`config.mk`:
```
export PLATFORM = asap7
export DESIGN_NAME = i_fetch
export DESIGN_NICKNAME = d
export VERILOG_FILES = /design/src/rtl/i_fetch_pkg.sv /design/src/rtl/i_fetch_adder_n.sv /design/src/rtl/i_fetch.sv
export SDC_FILE = /design/constraint.sdc
export NUM_CORES = 1
export LEC_CHECK = 0
export CORE_ASPECT_RATIO = 0.8
export CORE_UTILIZATION = 55
export CORNER = BC
export DETAILED_ROUTE_END_ITERATION = 16
export DONT_BUFFER_PORTS = 1
export GPL_ROUTABILITY_DRIVEN = 0
export MAX_ROUTING_LAYER = M5
export PLACE_DENSITY = 0.78
export SYNTH_ARGS = -nofsm -noshare
export SYNTH_HDL_FRONTEND = slang
export SYNTH_HIERARCHICAL = 1
export SYNTH_MINIMUM_KEEP_SIZE = 0
export SYNTH_SLANG_ARGS = --single-unit
export TNS_END_PERCENT = 30
```
`constraint.sdc`:
```
# times in ps, capacitances in fF
create_clock -name clk -period 386 [get_ports clk]
set_input_delay 0 -clock clk [delete_from_list [all_inputs] [get_ports clk]]
set_output_delay 0 -clock clk [all_outputs]
set_load 5 [all_outputs]
```
`src/rtl/i_fetch_pkg.sv`:
```
`default_nettype none
// ============================================================================
//  Module      : i_fetch_pkg
//  Description : Shared constants, FSM state encoding and helpers for the
//                DLX instruction-fetch stage.
//  Revision    : 1.0 - initial release
// ============================================================================
package i_fetch_pkg;

  // DLX NOP (opcode 6'h15), used for squashed slots and bubbles
  localparam logic [31:0] c_nop_insn = 32'h5400_0000;
  // First fetch address after reset
  localparam logic [31:0] c_reset_pc = 32'h0000_0000;

  typedef enum logic [1:0] {
    ST_IDLE  = 2'd0,
    ST_REQ   = 2'd1,
    ST_HOLD  = 2'd2,
    ST_FLUSH = 2'd3
  } state_e;

  // Retired-instruction counter step: bubbles never count
  function automatic logic [31:0] count_step(input logic [31:0] cnt,
                                             input logic [31:0] insn,
                                             input logic [31:0] nop);
    count_step = cnt + {31'd0, (insn != nop)};
  endfunction

endpackage
`default_nettype wire

```
`src/rtl/i_fetch_adder_n.sv`:
```
`default_nettype none
// ============================================================================
//  Module      : i_fetch_adder_n
//  Description : Parameterised N-bit adder with carry-in; carry-out is not
//                needed by the fetch stage, so the sum wraps modulo 2^N.
//  Revision    : 1.0 - initial release
// ============================================================================
module i_fetch_adder_n #(
  parameter int WIDTH = 32
) (
  input  logic [WIDTH-1:0] a_i,
  input  logic [WIDTH-1:0] b_i,
  input  logic             cin_i,
  output logic [WIDTH-1:0] sum_o
);

  assign sum_o = a_i + b_i + {{(WIDTH-1){1'b0}}, cin_i};

endmodule
`default_nettype wire

```
`src/rtl/i_fetch.sv`:
```
`default_nettype none
// ============================================================================
//  Module      : i_fetch
//  Description : DLX instruction-fetch stage. Owns the PC, talks to a
//                variable-latency instruction memory and drives the IF/ID
//                register consumed by i_decode. Handles stalls, redirects
//                and wrong-path squashing.
//  Revision    : 1.0 - initial release
// ============================================================================
module i_fetch
  import i_fetch_pkg::*;
#(
  parameter logic [31:0] RESET_PC = c_reset_pc,
  parameter logic [31:0] NOP_INSN = c_nop_insn
) (
  input  logic        clk,
  input  logic        rst_n,
  input  logic        reg_lock,
  input  logic        reg_lock_if,
  input  logic        jump_or_branch,
  input  logic [31:0] target,
  output logic        imem_req,
  output logic [31:0] imem_addr,
  input  logic [31:0] imem_rdata,
  input  logic        imem_valid,
  output logic [31:0] instruction,
  output logic [31:0] pc_plus_four,
  output logic [31:0] fetch_count
);

  state_e      state_q, state_d;
  logic [31:0] pc_q, pc_d;
  logic [31:0] insn_q, insn_d;
  logic [31:0] pc4_q, pc4_d;
  logic [31:0] count_q, count_d;
  logic [31:0] hold_q, hold_d;

  logic [31:0] pc_inc;
  logic        stall;
  logic        redirect;
  logic        consume;

  assign stall    = reg_lock | reg_lock_if;
  // Only a global hazard stall blocks a redirect; decode NOP insertion does not
  assign redirect = jump_or_branch & ~reg_lock;

  i_fetch_adder_n #(
    .WIDTH (32)
  ) u_pc_adder (
    .a_i   (pc_q),
    .b_i   (32'h0000_0004),
    .cin_i (1'b0),
    .sum_o (pc_inc)
  );

  // A response taken straight into IF/ID lets the next request go out in the
  // same cycle (address pc+4), giving one instruction per cycle back-to-back.
  // When the response is stalled or redirected, the request line drops so no
  // new request is accepted on that edge.
  assign consume   = (state_q == ST_REQ) & imem_valid & ~stall & ~redirect;
  assign imem_req  = (state_q == ST_REQ) & (~imem_valid | consume);
  assign imem_addr = consume ? pc_inc : pc_q;

  assign instruction  = insn_q;
  assign pc_plus_four = pc4_q;
  assign fetch_count  = count_q;

  // State and datapath registers, asynchronously cleared
  always_ff @(posedge clk or negedge rst_n) begin
    if (!rst_n) begin
      state_q <= ST_IDLE;
      pc_q    <= RESET_PC;
      insn_q  <= NOP_INSN;
      pc4_q   <= 32'd0;
      count_q <= 32'd0;
      hold_q  <= 32'd0;
    end else begin
      state_q <= state_d;
      pc_q    <= pc_d;
      insn_q  <= insn_d;
      pc4_q   <= pc4_d;
      count_q <= count_d;
      hold_q  <= hold_d;
    end
  end

  // Next-state and IF/ID update; redirect outranks everything else
  always_comb begin
    state_d = state_q;
    pc_d    = pc_q;
    insn_d  = insn_q;
    pc4_d   = pc4_q;
    count_d = count_q;
    hold_d  = hold_q;

    if (redirect) begin
      pc_d   = target;
      insn_d = NOP_INSN;
      hold_d = 32'd0;
      // A request still in flight must have its response discarded first
      if (((state_q == ST_REQ) || (state_q == ST_FLUSH)) && !imem_valid) begin
        state_d = ST_FLUSH;
      end else begin
        state_d = ST_IDLE;
      end
    end else begin
      // Bubble by default when the pipe moves and nothing is delivered
      if (!stall) begin
        insn_d = NOP_INSN;
      end
      case (state_q)
        ST_IDLE: begin
          state_d = ST_REQ;
        end
        ST_REQ: begin
          if (imem_valid) begin
            if (stall) begin
              hold_d  = imem_rdata;
              state_d = ST_HOLD;
            end else begin
              insn_d  = imem_rdata;
              pc4_d   = pc_inc;
              pc_d    = pc_inc;
              count_d = count_step(count_q, imem_rdata, NOP_INSN);
            end
          end
        end
        ST_HOLD: begin
          if (!stall) begin
            insn_d  = hold_q;
            pc4_d   = pc_inc;
            pc_d    = pc_inc;
            count_d = count_step(count_q, hold_q, NOP_INSN);
            hold_d  = 32'd0;
            state_d = ST_REQ;
          end
        end
        ST_FLUSH: begin
          // Late response belongs to the abandoned path: drop it
          if (imem_valid) begin
            state_d = ST_REQ;
          end
        end
        default: begin
          state_d = ST_IDLE;
        end
      endcase
    end
  end

endmodule
`default_nettype wire

```
==> run summary, run 1 <==
The flow ran to the end, and the final reports show no timing, DRC or antenna violations. The overall power after layout came out at 4.355 mW. The worst setup path is launched from a flop.

In this run the standard cell core region covers 288.2 sq um. The fmax was 2869 MHz. For the total track usage, the log shows 17.19%. Number of global-route vias before repair: 12,250. Of the cells placed in the final design, the portion with a size suffix greater than 1 is 37.83%.

STA classifies the critical path endpoint as an output port. The shortest period the worst path allows is 348.6 ps, and the number of placement rows is 56. The global-route wire length before repair is 6307 microns, and the post-synthesis sequential element count is 162. The worst min-delay path class is input port to flop. Path type of the worst setup path: flop to output port. For the count of boundary I/O pins, the log shows 199. Setup violations remaining at the end of the flow were counted as 0. Summed over all layers, the routed wires come to 4250 microns.

The count of hold-fix buffers inserted at cts was 313. Data on the critical path arrives at its endpoint at 349 ps. The logs give 0 for the number of design rule violations left after detail routing and 51 for the post-synthesis cell type count. The logs give 0 ps for the sum of negative setup slack and 33 for the Yosys warning count. After clock tree synthesis, the clock-pin slew on the worst setup and hold paths is 15 ps. The detailed router finished its first iteration with 425 violations. From left edge to right edge, the die measures 21.11 microns. Dividing the detail-routed via count by the number of cells gives 7.267. The detailed-route wire length per cell is 2.190 microns.

Static leakage: 109.0 nW. The data required time at the worst endpoint was 386 ps; the half-perimeter wire length after placement was 2540 microns. Synthesis handed over a netlist of 1,201 instances. The clock buffer count from CTS is 17. The tree built by TritonCTS fans out to 162 sinks. Count of final hold-check violations: 0. The maximum number of pins on one net before global-route repair was 160. The final core area utilization is 71.56%, and the clock skew after layout is 5.141 ps. Counting flops with an async set or reset pin after synthesis yields a share of 100.0%. Port buffering added 0 buffers.

Register area share after synthesis: 38.22%. TritonCTS built the clock tree. For the remaining antenna violation count, the log shows 0.

The tools report the starting density of the core as 55.75%. In this run the tightest slew margin relative to its limit is 39.20%. The floorplan step set the die height to 17.29 microns.

The H-tree was split into 4 levels. The logs give 0 for the count of pins over their slew limit and 0 for the buffer count from post-CTS setup fixing. Measured in cells, the most critical reg-to-reg path has a length of 8. Across the VDD grid, the largest voltage drop is 6.513 mV. The final critical path takes up 90.30% of the cycle. The clock passes through at most 2 buffers.

The total overflow reported by the global router came out at 0. Power density over the cells: 21,120 nW/um^2. Most used flip-flop cell after synthesis: DFFASRHQNx1_ASAP7_75t_R. The transition at the pin with the smallest max-transition slack was 194.6 ps. Compared with the post-synthesis result, the final layout area differs by 28.35%.

Setup repair after global routing left no endpoint under its margin. The later pin in the worst-skew pair is clocked with a latency of 65 ps. The logs give 160.7 sq um for the post-synthesis instance area and 5 for the number of detailed-route iterations in the first pass.

The synthesized area divided by synthesized cell count is 0.1338 sq um. 0 antenna diodes ended up in the layout. The worst hold path cell count was 6. The net count of the finished layout is 1,888. In this run the worst path has a maximum fanout of 7. The number of max-capacitance violations reported is 0.

The floorplan die area is 365.0 sq um, and the vias after detailed routing is 14,110. Clock tree synthesis selected as its root buffer the cell BUFx4_ASAP7_75t_R.
==> kinds of logic (layout without fill, tap and decap cells) <==
family	Yosys count	in the layout	synth area share, %
adder cells (fa/ha/maj)	30	30	2.541
flip-flops	162	162	38.22
AND/OR/NAND/NOR	337	337	19.46
buffers and inverters	254	612	8.384
AO/OA/AOI/OAI	327	327	22.14
other	2	272	0.05444
XOR/XNOR	89	89	9.201
==> power by group <==
| part | total (mW) | internal [mW] | switching, mW |
|---|---|---|---|
| clock network | 0.611 | 0.318 | 0.294 |
| logic | 2.68 | 1.24 | 1.43 |
| registers | 1.07 | 0.888 | 0.178 |
| total | 4.35 | 2.45 | 1.90 |
==> flip-flops by register name, indices dropped and copies added, names as in the netlist <==
signal and count:
hold_q 32, pc_q 32, fetch_count 32, pc_plus_four 32
instruction 32, state_q 2
==> area by class of cell <==
class	count	area, sq um
tap	112	3.266
clock buffer	20	4.010
fill	1364	81.98
clock inverter	12	2.347
inverter	186	8.136
tie	272	11.90
multi-input combinational	783	85.75
sequential	162	61.41
timing repair buffer	394	29.42
==> final timing paths <==
kind	from	end	slack, ps
setup / recovery	pc_q[8]$_DFFE_PN0P_	imem_addr[24]	37
hold / removal	imem_rdata[31]	hold_q[31]$_DFFE_PN0P_	4
setup reg to reg	state_q[1]$_DFFE_PN0P_	hold_q[0]$_DFFE_PN0P_	69
hold reg to reg	fetch_count[31]$_DFFE_PN0P_	fetch_count[31]$_DFFE_PN0P_	41
max in group asynchronous	rst_n	pc_plus_four[16]$_DFFE_PN0P_	263
min in group asynchronous	rst_n	instruction[28]$_DFF_PN1_	9
==> per-stage QoR <==
| step | instance area (sq um) | cells | worst slack, ps | hold WS, ps |
|---|---|---|---|---|
| 6_report | 206.2 | 1941 | 37.45 | 4.483 |
| 2_1_floorplan | 172.5 | 1471 | 129.8 | -25.79 |
| 4_1_cts | 200.7 | 1869 | 37.51 | -38.96 |
| 3_3_place_gp | 171.4 | 1524 | 99.65 | -9.050 |
| 3_5_place_dp | 171.4 | 1524 | 97.58 | -9.040 |
| 5_1_grt | 206.2 | 1941 | 25.74 | 1.151 |
==> cell usage after synthesis (11+ instances only) <==
| library cell | number | area (sq um) |
|---|---|---|
| DFFASRHQNx1_ASAP7_75t_R | 162 | 61.41 |
| OA211x2_ASAP7_75t_R | 47 | 5.482 |
| AND3x2_ASAP7_75t_R | 15 | 1.531 |
| AND4x1_ASAP7_75t_R | 12 | 1.225 |
| XNOR2x1_ASAP7_75t_R | 30 | 5.249 |
| AO21x1_ASAP7_75t_R | 164 | 14.35 |
| OR2x2_ASAP7_75t_R | 11 | 0.9623 |
| AO32x1_ASAP7_75t_R | 35 | 4.082 |
| BUFx2_ASAP7_75t_R | 58 | 4.228 |
| MAJx2_ASAP7_75t_R | 28 | 3.674 |
| INVx1_ASAP7_75t_R | 186 | 8.136 |
| AND3x1_ASAP7_75t_R | 83 | 7.261 |
| NOR2x1_ASAP7_75t_R | 83 | 7.261 |
| XNOR2x2_ASAP7_75t_R | 11 | 1.764 |
| AO221x1_ASAP7_75t_R | 38 | 5.540 |
| AND2x2_ASAP7_75t_R | 71 | 6.211 |
| OR4x1_ASAP7_75t_R | 11 | 1.123 |
| XOR2x2_ASAP7_75t_R | 43 | 6.896 |
==> placed cells by master, fill, tap and decap left out, types with 3 or more instances in the layout <==
cell type / netlist / layout
BUFx2_ASAP7_75t_R: 58 / 382
INVx1_ASAP7_75t_R: 186 / 186
TIEHIx1_ASAP7_75t_R: 1 / 168
AO21x1_ASAP7_75t_R: 164 / 163
DFFASRHQNx1_ASAP7_75t_R: 162 / 162
TIELOx1_ASAP7_75t_R: 1 / 104
NOR2x1_ASAP7_75t_R: 83 / 83
AND3x1_ASAP7_75t_R: 83 / 82
AND2x2_ASAP7_75t_R: 71 / 71
OA211x2_ASAP7_75t_R: 47 / 47
XOR2x2_ASAP7_75t_R: 43 / 43
AO221x1_ASAP7_75t_R: 38 / 38
AO32x1_ASAP7_75t_R: 35 / 35
XNOR2x1_ASAP7_75t_R: 30 / 30
MAJx2_ASAP7_75t_R: 28 / 28
AND3x2_ASAP7_75t_R: 15 / 16
BUFx10_ASAP7_75t_R: 0 / 16
AND4x1_ASAP7_75t_R: 12 / 12
OR2x2_ASAP7_75t_R: 11 / 11
OR4x1_ASAP7_75t_R: 11 / 11
XNOR2x2_ASAP7_75t_R: 11 / 11
OA21x2_ASAP7_75t_R: 10 / 10
AND5x1_ASAP7_75t_R: 10 / 10
AND4x2_ASAP7_75t_R: 10 / 10
AOI21x1_ASAP7_75t_R: 10 / 10
NAND2x1_ASAP7_75t_R: 9 / 9
OR3x1_ASAP7_75t_R: 8 / 8
BUFx3_ASAP7_75t_R: 6 / 7
OR5x1_ASAP7_75t_R: 6 / 6
INVx5_ASAP7_75t_R: 0 / 5
XOR2x1_ASAP7_75t_R: 5 / 5
OAI21x1_ASAP7_75t_R: 4 / 4
AOI211x1_ASAP7_75t_R: 4 / 4
BUFx8_ASAP7_75t_R: 0 / 3
CKINVDCx6p67_ASAP7_75t_R: 0 / 3
==> per-layer routing <==
| metal | vias to the layer above | share of wire, % | wire length (microns) | track usage (%) |
|---|---|---|---|---|
| M7 | - | 0 | 0 | - |
| M6 | 0 | 0 | 0 | - |
| M5 | 0 | 4.2 | 179 | 3.200 |
| M4 | 223 | 16 | 672 | 4.368 |
| M3 | 1523 | 48 | 2056 | 26.15 |
| M2 | 7299 | 32 | 1342 | 31.03 |
| M1 | 5061 | - | - | - |
==> critical path, stage by stage, from the launching register on <==
cell	delay, ps
DFFASRHQNx1_ASAP7_75t_R	46
INVx1_ASAP7_75t_R	25
XOR2x1_ASAP7_75t_R	27
AND2x2_ASAP7_75t_R	22
AND3x1_ASAP7_75t_R	19
AOI211x1_ASAP7_75t_R	24
OA21x2_ASAP7_75t_R	26
OA211x2_ASAP7_75t_R	23
OR3x1_ASAP7_75t_R	27
AND3x1_ASAP7_75t_R	15
AO21x1_ASAP7_75t_R	27
Power figures use the tool's default switching activity.
==> inputs of run 2 (changes only) <==
- CAP_MARGIN: default -> 20
- CORE_MARGIN: default -> 2
- CORE_UTILIZATION: 55 -> 69
- PLACE_DENSITY: 0.78 -> 0.93
==> run summary, run 2 (synthesis results as in run 1) <==
The worst setup path is of the flop to output port kind. The worst setup path is launched from a flop. For the number of placement rows, the log shows 49 (-13%). Sum of routed wire length over all layers: 5379 microns (+27%). The share of cells above drive strength 1 works out to 36.12% (-1.7 points). The tools report the global-route M3 utilization as 33.28% (+7.1 points). The path depth of the worst reg2reg path came out at 12 (+4).

The data required time at the worst endpoint is 386 ps (about the same), and the DRC marker count from the first detailed-route iteration is 701 (+65%). Leaving out fill and tap cells, the most frequent cells in the layout are BUFx2_ASAP7_75t_R (340), INVx1_ASAP7_75t_R (186), TIEHIx1_ASAP7_75t_R (168). Setup repair after global routing left no endpoint under its margin.

The worst max-slew margin expressed relative to the limit was -21.82% (-61 points); the number of setup violations in the final report was 0 (unchanged). Number of design rule violations left after detail routing: 0 (unchanged). The highest fanout seen on the critical path is 7 (unchanged), and the worst-case clock buffer depth is 2 (unchanged). The count of boundary I/O pins is 199 (unchanged), and the fraction of the cycle the final worst path needs is 92.20% (+1.9 points). The run finished, with violations left. For the total track usage, the log shows 20.97% (+3.8 points).

The half-perimeter wire length after placement was 2803 microns (+10%); the shortest period the worst path allows was 355.9 ps (+7.330 ps). The tools report the reg2reg setup slack as 70 ps (about the same). The number of global-route vias before repair came out at 13,240 (+8.1%). End of the worst register-to-register path: pc_q[24]$_DFFE_PN0P_. The worst min-delay path class is input port to flop. Area of all placed cells without fillers: 200.8 sq um (-2.6%).

TritonCTS built the clock tree. The endpoint arrival time on the critical path came out at 356 ps (+7 ps). The count of final hold-check violations was 0 (unchanged); the clock slew seen by the registers of the worst setup and hold paths was 15 ps (about the same). The die boundary height is 17.65 microns (+2.1%).

The static leakage is 105.7 nW (-3.0%). The library cell used most frequently in the layout, excluding fill and tap cells, is BUFx2_ASAP7_75t_R. For the maximum level of the CTS H-tree, the log shows 4 (unchanged). Number of max-capacitance violations reported: 0 (unchanged). The run gives 1,507 (-1.1%) as the number of placed instances, taps included. The power density over the cells came out at 21,940 nW/um^2 (+3.9%).

The tools report the clock buffer count from CTS as 17 (unchanged). Post-synthesis to final-layout area growth: 24.99%. The run gives 371.7 sq um (+1.9%) as the floorplan die area. The tools report the largest vdd supply drop as 6.761 mV (+3.8%).

The worst hold path cell count is 6 (unchanged), and the remaining antenna violation count is 0 (unchanged). The total of buffers placed on input and output ports came out at 0 (unchanged). The clock skew after layout is 8.278 ps (+3.137 ps), and the total of fill cells in the finished design is 748 (-45%). The final reports fail on slew limit. The number of diodes is 0 (unchanged).

The hold path startpoint is imem_rdata[10]. The run gives 89.53% (+18 points) as the final core area utilization. The run gives 5 (unchanged) as the number of detailed-route iterations in the first pass. Detailed-route wire length per cell: 2.864 microns (+31%). The final cell count without fillers was 1,878 (-3.2%); the vias after detailed routing was 15,410 (+9.2%).

The global-route wire length before repair was 7469 microns (+18%). The run gives 224.3 sq um (-22%) as the area of the core region. The count of hold-fix buffers inserted at cts was 308 (-1.6%). The startpoint identified for the worst register-to-register timing path is pc_q[8]$_DFFE_PN0P_.

The layout net count was 1,841 (-2.5%); the buffer count from post-CTS setup fixing was 0 (unchanged). The via count normalized by instance count is 8.204 (+13%). Sum of negative setup slack: 0 ps (unchanged). The logs give 162 (unchanged) for the sink count of the clock tree and 2810 MHz (-2.1%) for the fmax.

M2 track demand over resource: 32.39% (+1.4 points). The starting density of the core was 71.63% (+16 points); the total overflow reported by the global router was 0 (unchanged). The transition at the pin with the smallest max-transition slack is 389.8 ps (+195.3 ps), and the latest clock arrival within the worst-skew pair is 69 ps (+5 ps). The tools report the hold-critical path endpoint as hold_q[10]$_DFFE_PN0P_. The logs give 162 (+1.3%) for the maximum number of pins on one net before global-route repair and 7.052% (+2.7 points) for the M4 track demand over resource in global routing.

The horizontal die dimension came out at 21.06 microns (-0.23%). The cell sitting at the root of the clock tree is a BUFx4_ASAP7_75t_R. For the cell area after placement, the log shows 170.7 sq um (-0.36%). The worst setup path is captured at an output port.

The run gives 53 (+53) as the count of pins over their slew limit. In this run the most used layer during global routing was M3. The run gives 0.4368 ps (-4.046 ps) as the worst hold slack after final layout.
[run 2: cell count changes in the layout (fill, tap and decap cells not counted), sizes merged]
cell	delta
CKINVDC	-4
BUF	-47
INV	+2
[run 2: worst max-delay path by stage]
stage / end / cells after the start / slack [ps] / from
6_report: imem_addr[24] / 10 / 30 / pc_q[8]$_DFFE_PN0P_
5_1_grt: imem_addr[24] / 10 / 21 / pc_q[8]$_DFFE_PN0P_
4_1_cts: imem_addr[24] / 10 / 36 / pc_q[8]$_DFFE_PN0P_
3_5_place_dp: fetch_count[28]$_DFFE_PN0P_ / 6 / 97 / state_q[0]$_DFFE_PN0P_
3_3_place_gp: fetch_count[19]$_DFFE_PN0P_ / 6 / 100 / state_q[1]$_DFFE_PN0P_
2_1_floorplan: imem_addr[24] / 10 / 130 / pc_q[8]$_DFFE_PN0P_
[run 2: final cells by class]
cell class                      instances  area [sq um]  area share [%]
Tie cell                              272         11.90           5.924
Clock inverter                         10         1.123          0.5590
Timing Repair Buffer                  347         25.76           12.83
Inverter                              186         8.136           4.051
Clock buffer                           20         3.907           1.946
Tap cell                               98         2.858           1.423
Multi-Input combinational cell        783         85.75           42.69
Sequential cell                       162         61.41           30.58
[run 2: routing by layer]
layer	wire, microns	part of all wire, %
M7	0	0
M3	2606	48
M4	1069	20
M2	1337	25
M6	0	0
M5	366	6.8
[run 2: critical path, stage by stage, from the launching register on]
cell and delay [ps]:
DFFASRHQNx1_ASAP7_75t_R 47, INVx1_ASAP7_75t_R 27, XOR2x1_ASAP7_75t_R 28, AND2x2_ASAP7_75t_R 23, AND3x1_ASAP7_75t_R 21, AOI211x1_ASAP7_75t_R 24, OA21x2_ASAP7_75t_R 26, OA211x2_ASAP7_75t_R 23
OR3x1_ASAP7_75t_R 26, AND3x1_ASAP7_75t_R 14, AO21x1_ASAP7_75t_R 27
[run 2: stage by stage]
step / worst slack, ps / power (mW)
2_1_floorplan: 129.8 / 3.206
3_3_place_gp: 100.4 / 3.355
3_5_place_dp: 96.78 / 3.386
4_1_cts: 35.53 / 4.224
5_1_grt: 20.57 / 4.482
6_report: 30.12 / 4.406
[run 2: where the power goes]
part	switching [mW]	total [mW]	internal, mW
Combinational	1.51	2.74	1.22
Clock	0.277	0.577	0.300
Sequential	0.200	1.09	0.891
==> inputs of run 3 (changes only) <==
- ABC_AREA: default -> 1
- CORE_UTILIZATION: 69 -> 70
- PLACE_DENSITY: 0.93 -> 0.94
==> run summary, run 3 <==
The vias after detailed routing was 18,320 (+19%). For the sum of routed wire length over all layers, the log shows 6643 microns (+23%). The total overflow reported by the global router was 0 (unchanged). The type of destination of the critical path was an output port.

The clock slew seen by the registers of the worst setup and hold paths works out to 16 ps (about the same). By area the synthesized netlist is led by DFFASRHQNx1_ASAP7_75t_R (34%), AO21x1_ASAP7_75t_R (10%), NOR2x1_ASAP7_75t_R (10%), INVx1_ASAP7_75t_R (6.4%), NAND2x1_ASAP7_75t_R (5.4%). The maximum number of pins on one net before global-route repair is 160 (-1.2%). DFFASRHQNx1_ASAP7_75t_R takes more of the synthesized area than any other cell. Net switching component of the power: 2.468 mW (+24%). Top cell type's share of synthesized area: 33.65% (-4.6 points). The logs give 52 (+6.1%) for the number of placement rows and 760 (+1.6%) for the total of fill cells in the finished design. Sum of negative setup slack: 0 ps (unchanged). The most used flip-flop cell after synthesis was DFFASRHQNx1_ASAP7_75t_R. The count of final hold-check violations is 0 (unchanged). The power density over the cells was 20,850 nW/um^2 (-5.0%); the sink count of the clock tree was 162 (unchanged).

The total of buffers placed on input and output ports works out to 0 (unchanged). The run gives 5 (unchanged) as the number of detailed-route iterations in the first pass. STA classifies the critical path startpoint as a flop. The data required time at the worst endpoint is 386 ps (about the same). INVx1_ASAP7_75t_R is the most common cell in the netlist. The cell count after synthesis was 1,487 (+24%). The static leakage came out at 119.0 nW (+13%). Setup repair after global routing left no endpoint under its margin. The die boundary height is 18.44 microns (+4.5%). The proportion of synthesized flip-flops having asynchronous set or reset was 100.0% (unchanged). The shortest period the worst path allows is 351.5 ps (-4.363 ps). Clock share of power: 12.5% (-0.6 points). The Yosys warning count is 33 (unchanged), and the largest vdd supply drop is 7.040 mV (+4.1%). The tools report the register area share after synthesis as 33.65% (-4.6 points).

The post-synthesis instance area was 182.5 sq um (+14%). By count the netlist is led by INVx1_ASAP7_75t_R (266), AO21x1_ASAP7_75t_R (216), NOR2x1_ASAP7_75t_R (209). The post-synthesis cell type count was 42 (-18%); the count of pins over their slew limit was 0 (-100%). The number of max-capacitance violations reported was 0 (unchanged); the DRC marker count from the first detailed-route iteration was 731 (+4.3%). The area used by sequential logic in the layout is 61.41 sq um (unchanged).

Most frequent standard cell in the layout excluding fill and tap cells: BUFx2_ASAP7_75t_R. From synthesis to final layout, the design area changed by 27.10%. The switching power share of the total was 51.06% (+5.9 points). The flow ran to the end, and the final reports show no timing, DRC or antenna violations. Synthesized area divided by synthesized cell count: 0.1227 sq um (-8.3%).

The fraction of the cycle the final worst path needs works out to 91.07% (-1.1 points). The clock root buffer master is BUFx4_ASAP7_75t_R. The transition at the pin with the smallest max-transition slack is 204.9 ps (-184.9 ps). Highest fanout seen on the critical path: 5 (-2). Latest clock arrival within the worst-skew pair: 69 ps (about the same).

TritonCTS built the clock tree. The area of the multi-input gates was 104.0 sq um (+21%); the global-route wire length before repair was 8580 microns (+15%). The number of global-route vias before repair is 15,070 (+14%). The via count normalized by instance count was 8.066 (-1.7%); the share of cells above drive strength 1 was 31.06% (-5.1 points). The min-delay analysis places its worst path in the category input port to flop. The run gives 352 ps (-4 ps) as the endpoint arrival time on the critical path. The run gives 2845 MHz (+1.2%) as the fmax. The combinational fraction of design power was 66.5% (+4.4 points). For the layout net count, the log shows 2,226 (+21%). The run gives 231.9 sq um (+15%) as the area of all placed cells without fillers. The internal power is 2.366 mW (-2.0%).

The clock buffer count from CTS came out at 17 (unchanged). The area of the core region is 252.5 sq um (+13%), and the horizontal die dimension is 22.05 microns (+4.7%). The clock skew after layout was 7.413 ps (-0.8655 ps); the half-perimeter wire length after placement was 3229 microns (+15%). The number of setup violations in the final report was 0 (unchanged).

The detailed-route wire length per cell works out to 2.925 microns (+2.1%). In the layout the commonest cells are BUFx2_ASAP7_75t_R (427), INVx1_ASAP7_75t_R (266), AO21x1_ASAP7_75t_R (215). The post-synthesis sequential element count came out at 162 (unchanged). The number of diodes was 0 (unchanged).

The logs give 406.6 sq um (+9.4%) for the floorplan die area and 0 (unchanged) for the number of design rule violations left after detail routing. For the starting density of the core, the log shows 72.28% (+0.65 points). The tools report the maximum level of the CTS H-tree as 4 (unchanged).

Worst max-slew margin expressed relative to the limit: 35.97% (+58 points). The critical path is of the flop to output port type. The sequential fraction of design power is 21.0% (-3.8 points).

The worst-case clock buffer depth was 2 (unchanged); the cell area after placement was 193.9 sq um (+14%). The remaining antenna violation count came out at 0 (unchanged). The count of boundary I/O pins is 199 (unchanged). The run gives 0 (unchanged) as the buffer count from post-CTS setup fixing.

The run gives 21.78% (+0.81 points) as the total track usage.
run 3: kinds of logic (layout without fill, tap and decap cells):
family,Yosys count,in the layout,synth area share [%]
simple gates,480,480,25.79
compound gates,409,409,22.73
buf+inv,340,757,9.396
flops,162,162,33.65
xor+xnor,91,91,8.086
fa+ha+maj,3,3,0.2956
other cells,2,265,0.04794
run 3: routing by layer:
layer | vias up | GRT usage (%) | wire [microns]
M1 | 5810 | - | -
M2 | 9014 | 33.95 | 1576
M3 | 2963 | 34.97 | 3189
M4 | 532 | 6.493 | 1343
M5 | 0 | 6.200 | 534
M6 | 0 | - | 0
M7 | - | - | 0
run 3: critical path, stage by stage (launching register included):
cell and delay [ps]:
DFFASRHQNx1_ASAP7_75t_R 49, INVx1_ASAP7_75t_R 24, XOR2x2_ASAP7_75t_R 33, NAND2x2_ASAP7_75t_R 16, INVx4_ASAP7_75t_R 8, AOI21x1_ASAP7_75t_R 20, AOI21x1_ASAP7_75t_R 21, OAI21x1_ASAP7_75t_R 20
INVx2_ASAP7_75t_R 7, OAI21x1_ASAP7_75t_R 13, NAND2x2_ASAP7_75t_R 9, INVx1_ASAP7_75t_R 14, NOR2x1_ASAP7_75t_R 13, AO21x1_ASAP7_75t_R 31
run 3: power by group through the flow:
stage          Sequential [mW]  Clock (mW)  Combinational, mW
2_1_floorplan            0.974           0               2.48
3_3_place_gp             0.995           0               2.62
3_5_place_dp             0.999           0               2.65
4_1_cts                  0.987       0.578               2.99
5_1_grt                   1.02       0.610               3.27
6_report                  1.01       0.605               3.22
run 3: stage by stage:
stage	std cells	power [mW]	setup slack [ps]	hold WS [ps]	util, %
6_report	2271	4.835	34.48	1.907	91.87
5_1_grt	2271	4.898	28.52	0.01019	91.87
4_1_cts	2211	4.560	50.56	-16.66	90.04
3_5_place_dp	1809	3.649	68.79	-9.047	76.81
3_3_place_gp	1809	3.611	76.33	-9.029	76.81
2_1_floorplan	1750	3.454	107.9	-25.79	-
run 3: path summary, 6_finish.rpt:
kind | startpoint | to | slack [ps] | cells after the start
worst max register to register | state_q[1]$_DFFE_PN0P_ | pc_q[6]$_DFFE_PN0P_ | 37 | 10
worst min-delay path | imem_rdata[26] | hold_q[26]$_DFFE_PN0P_ | 2 | 6
max in group asynchronous | rst_n | fetch_count[18]$_DFFE_PN0P_ | 237 | 8
worst min register to register | fetch_count[25]$_DFFE_PN0P_ | fetch_count[25]$_DFFE_PN0P_ | 46 | 1
min in group asynchronous | rst_n | instruction[28]$_DFF_PN1_ | 13 | 7
worst max-delay path | pc_q[5]$_DFFE_PN0P_ | imem_addr[26] | 34 | 13
run 3: cell type report:
type | count | share of cell area [%]
Clock inverter | 15 | 1.226
Timing Repair Buffer | 443 | 14.25
Tap cell | 104 | 1.308
Inverter | 282 | 5.463
Clock buffer | 17 | 1.452
Multi-Input combinational cell | 983 | 44.83
Sequential cell | 162 | 26.48
Tie cell | 265 | 4.997
run 3: timing repair:
action,4_1_cts,5_1_grt
endpoints found under the setup margin,0,0
endpoints found under the hold margin,275,39
hold buffers,370,59
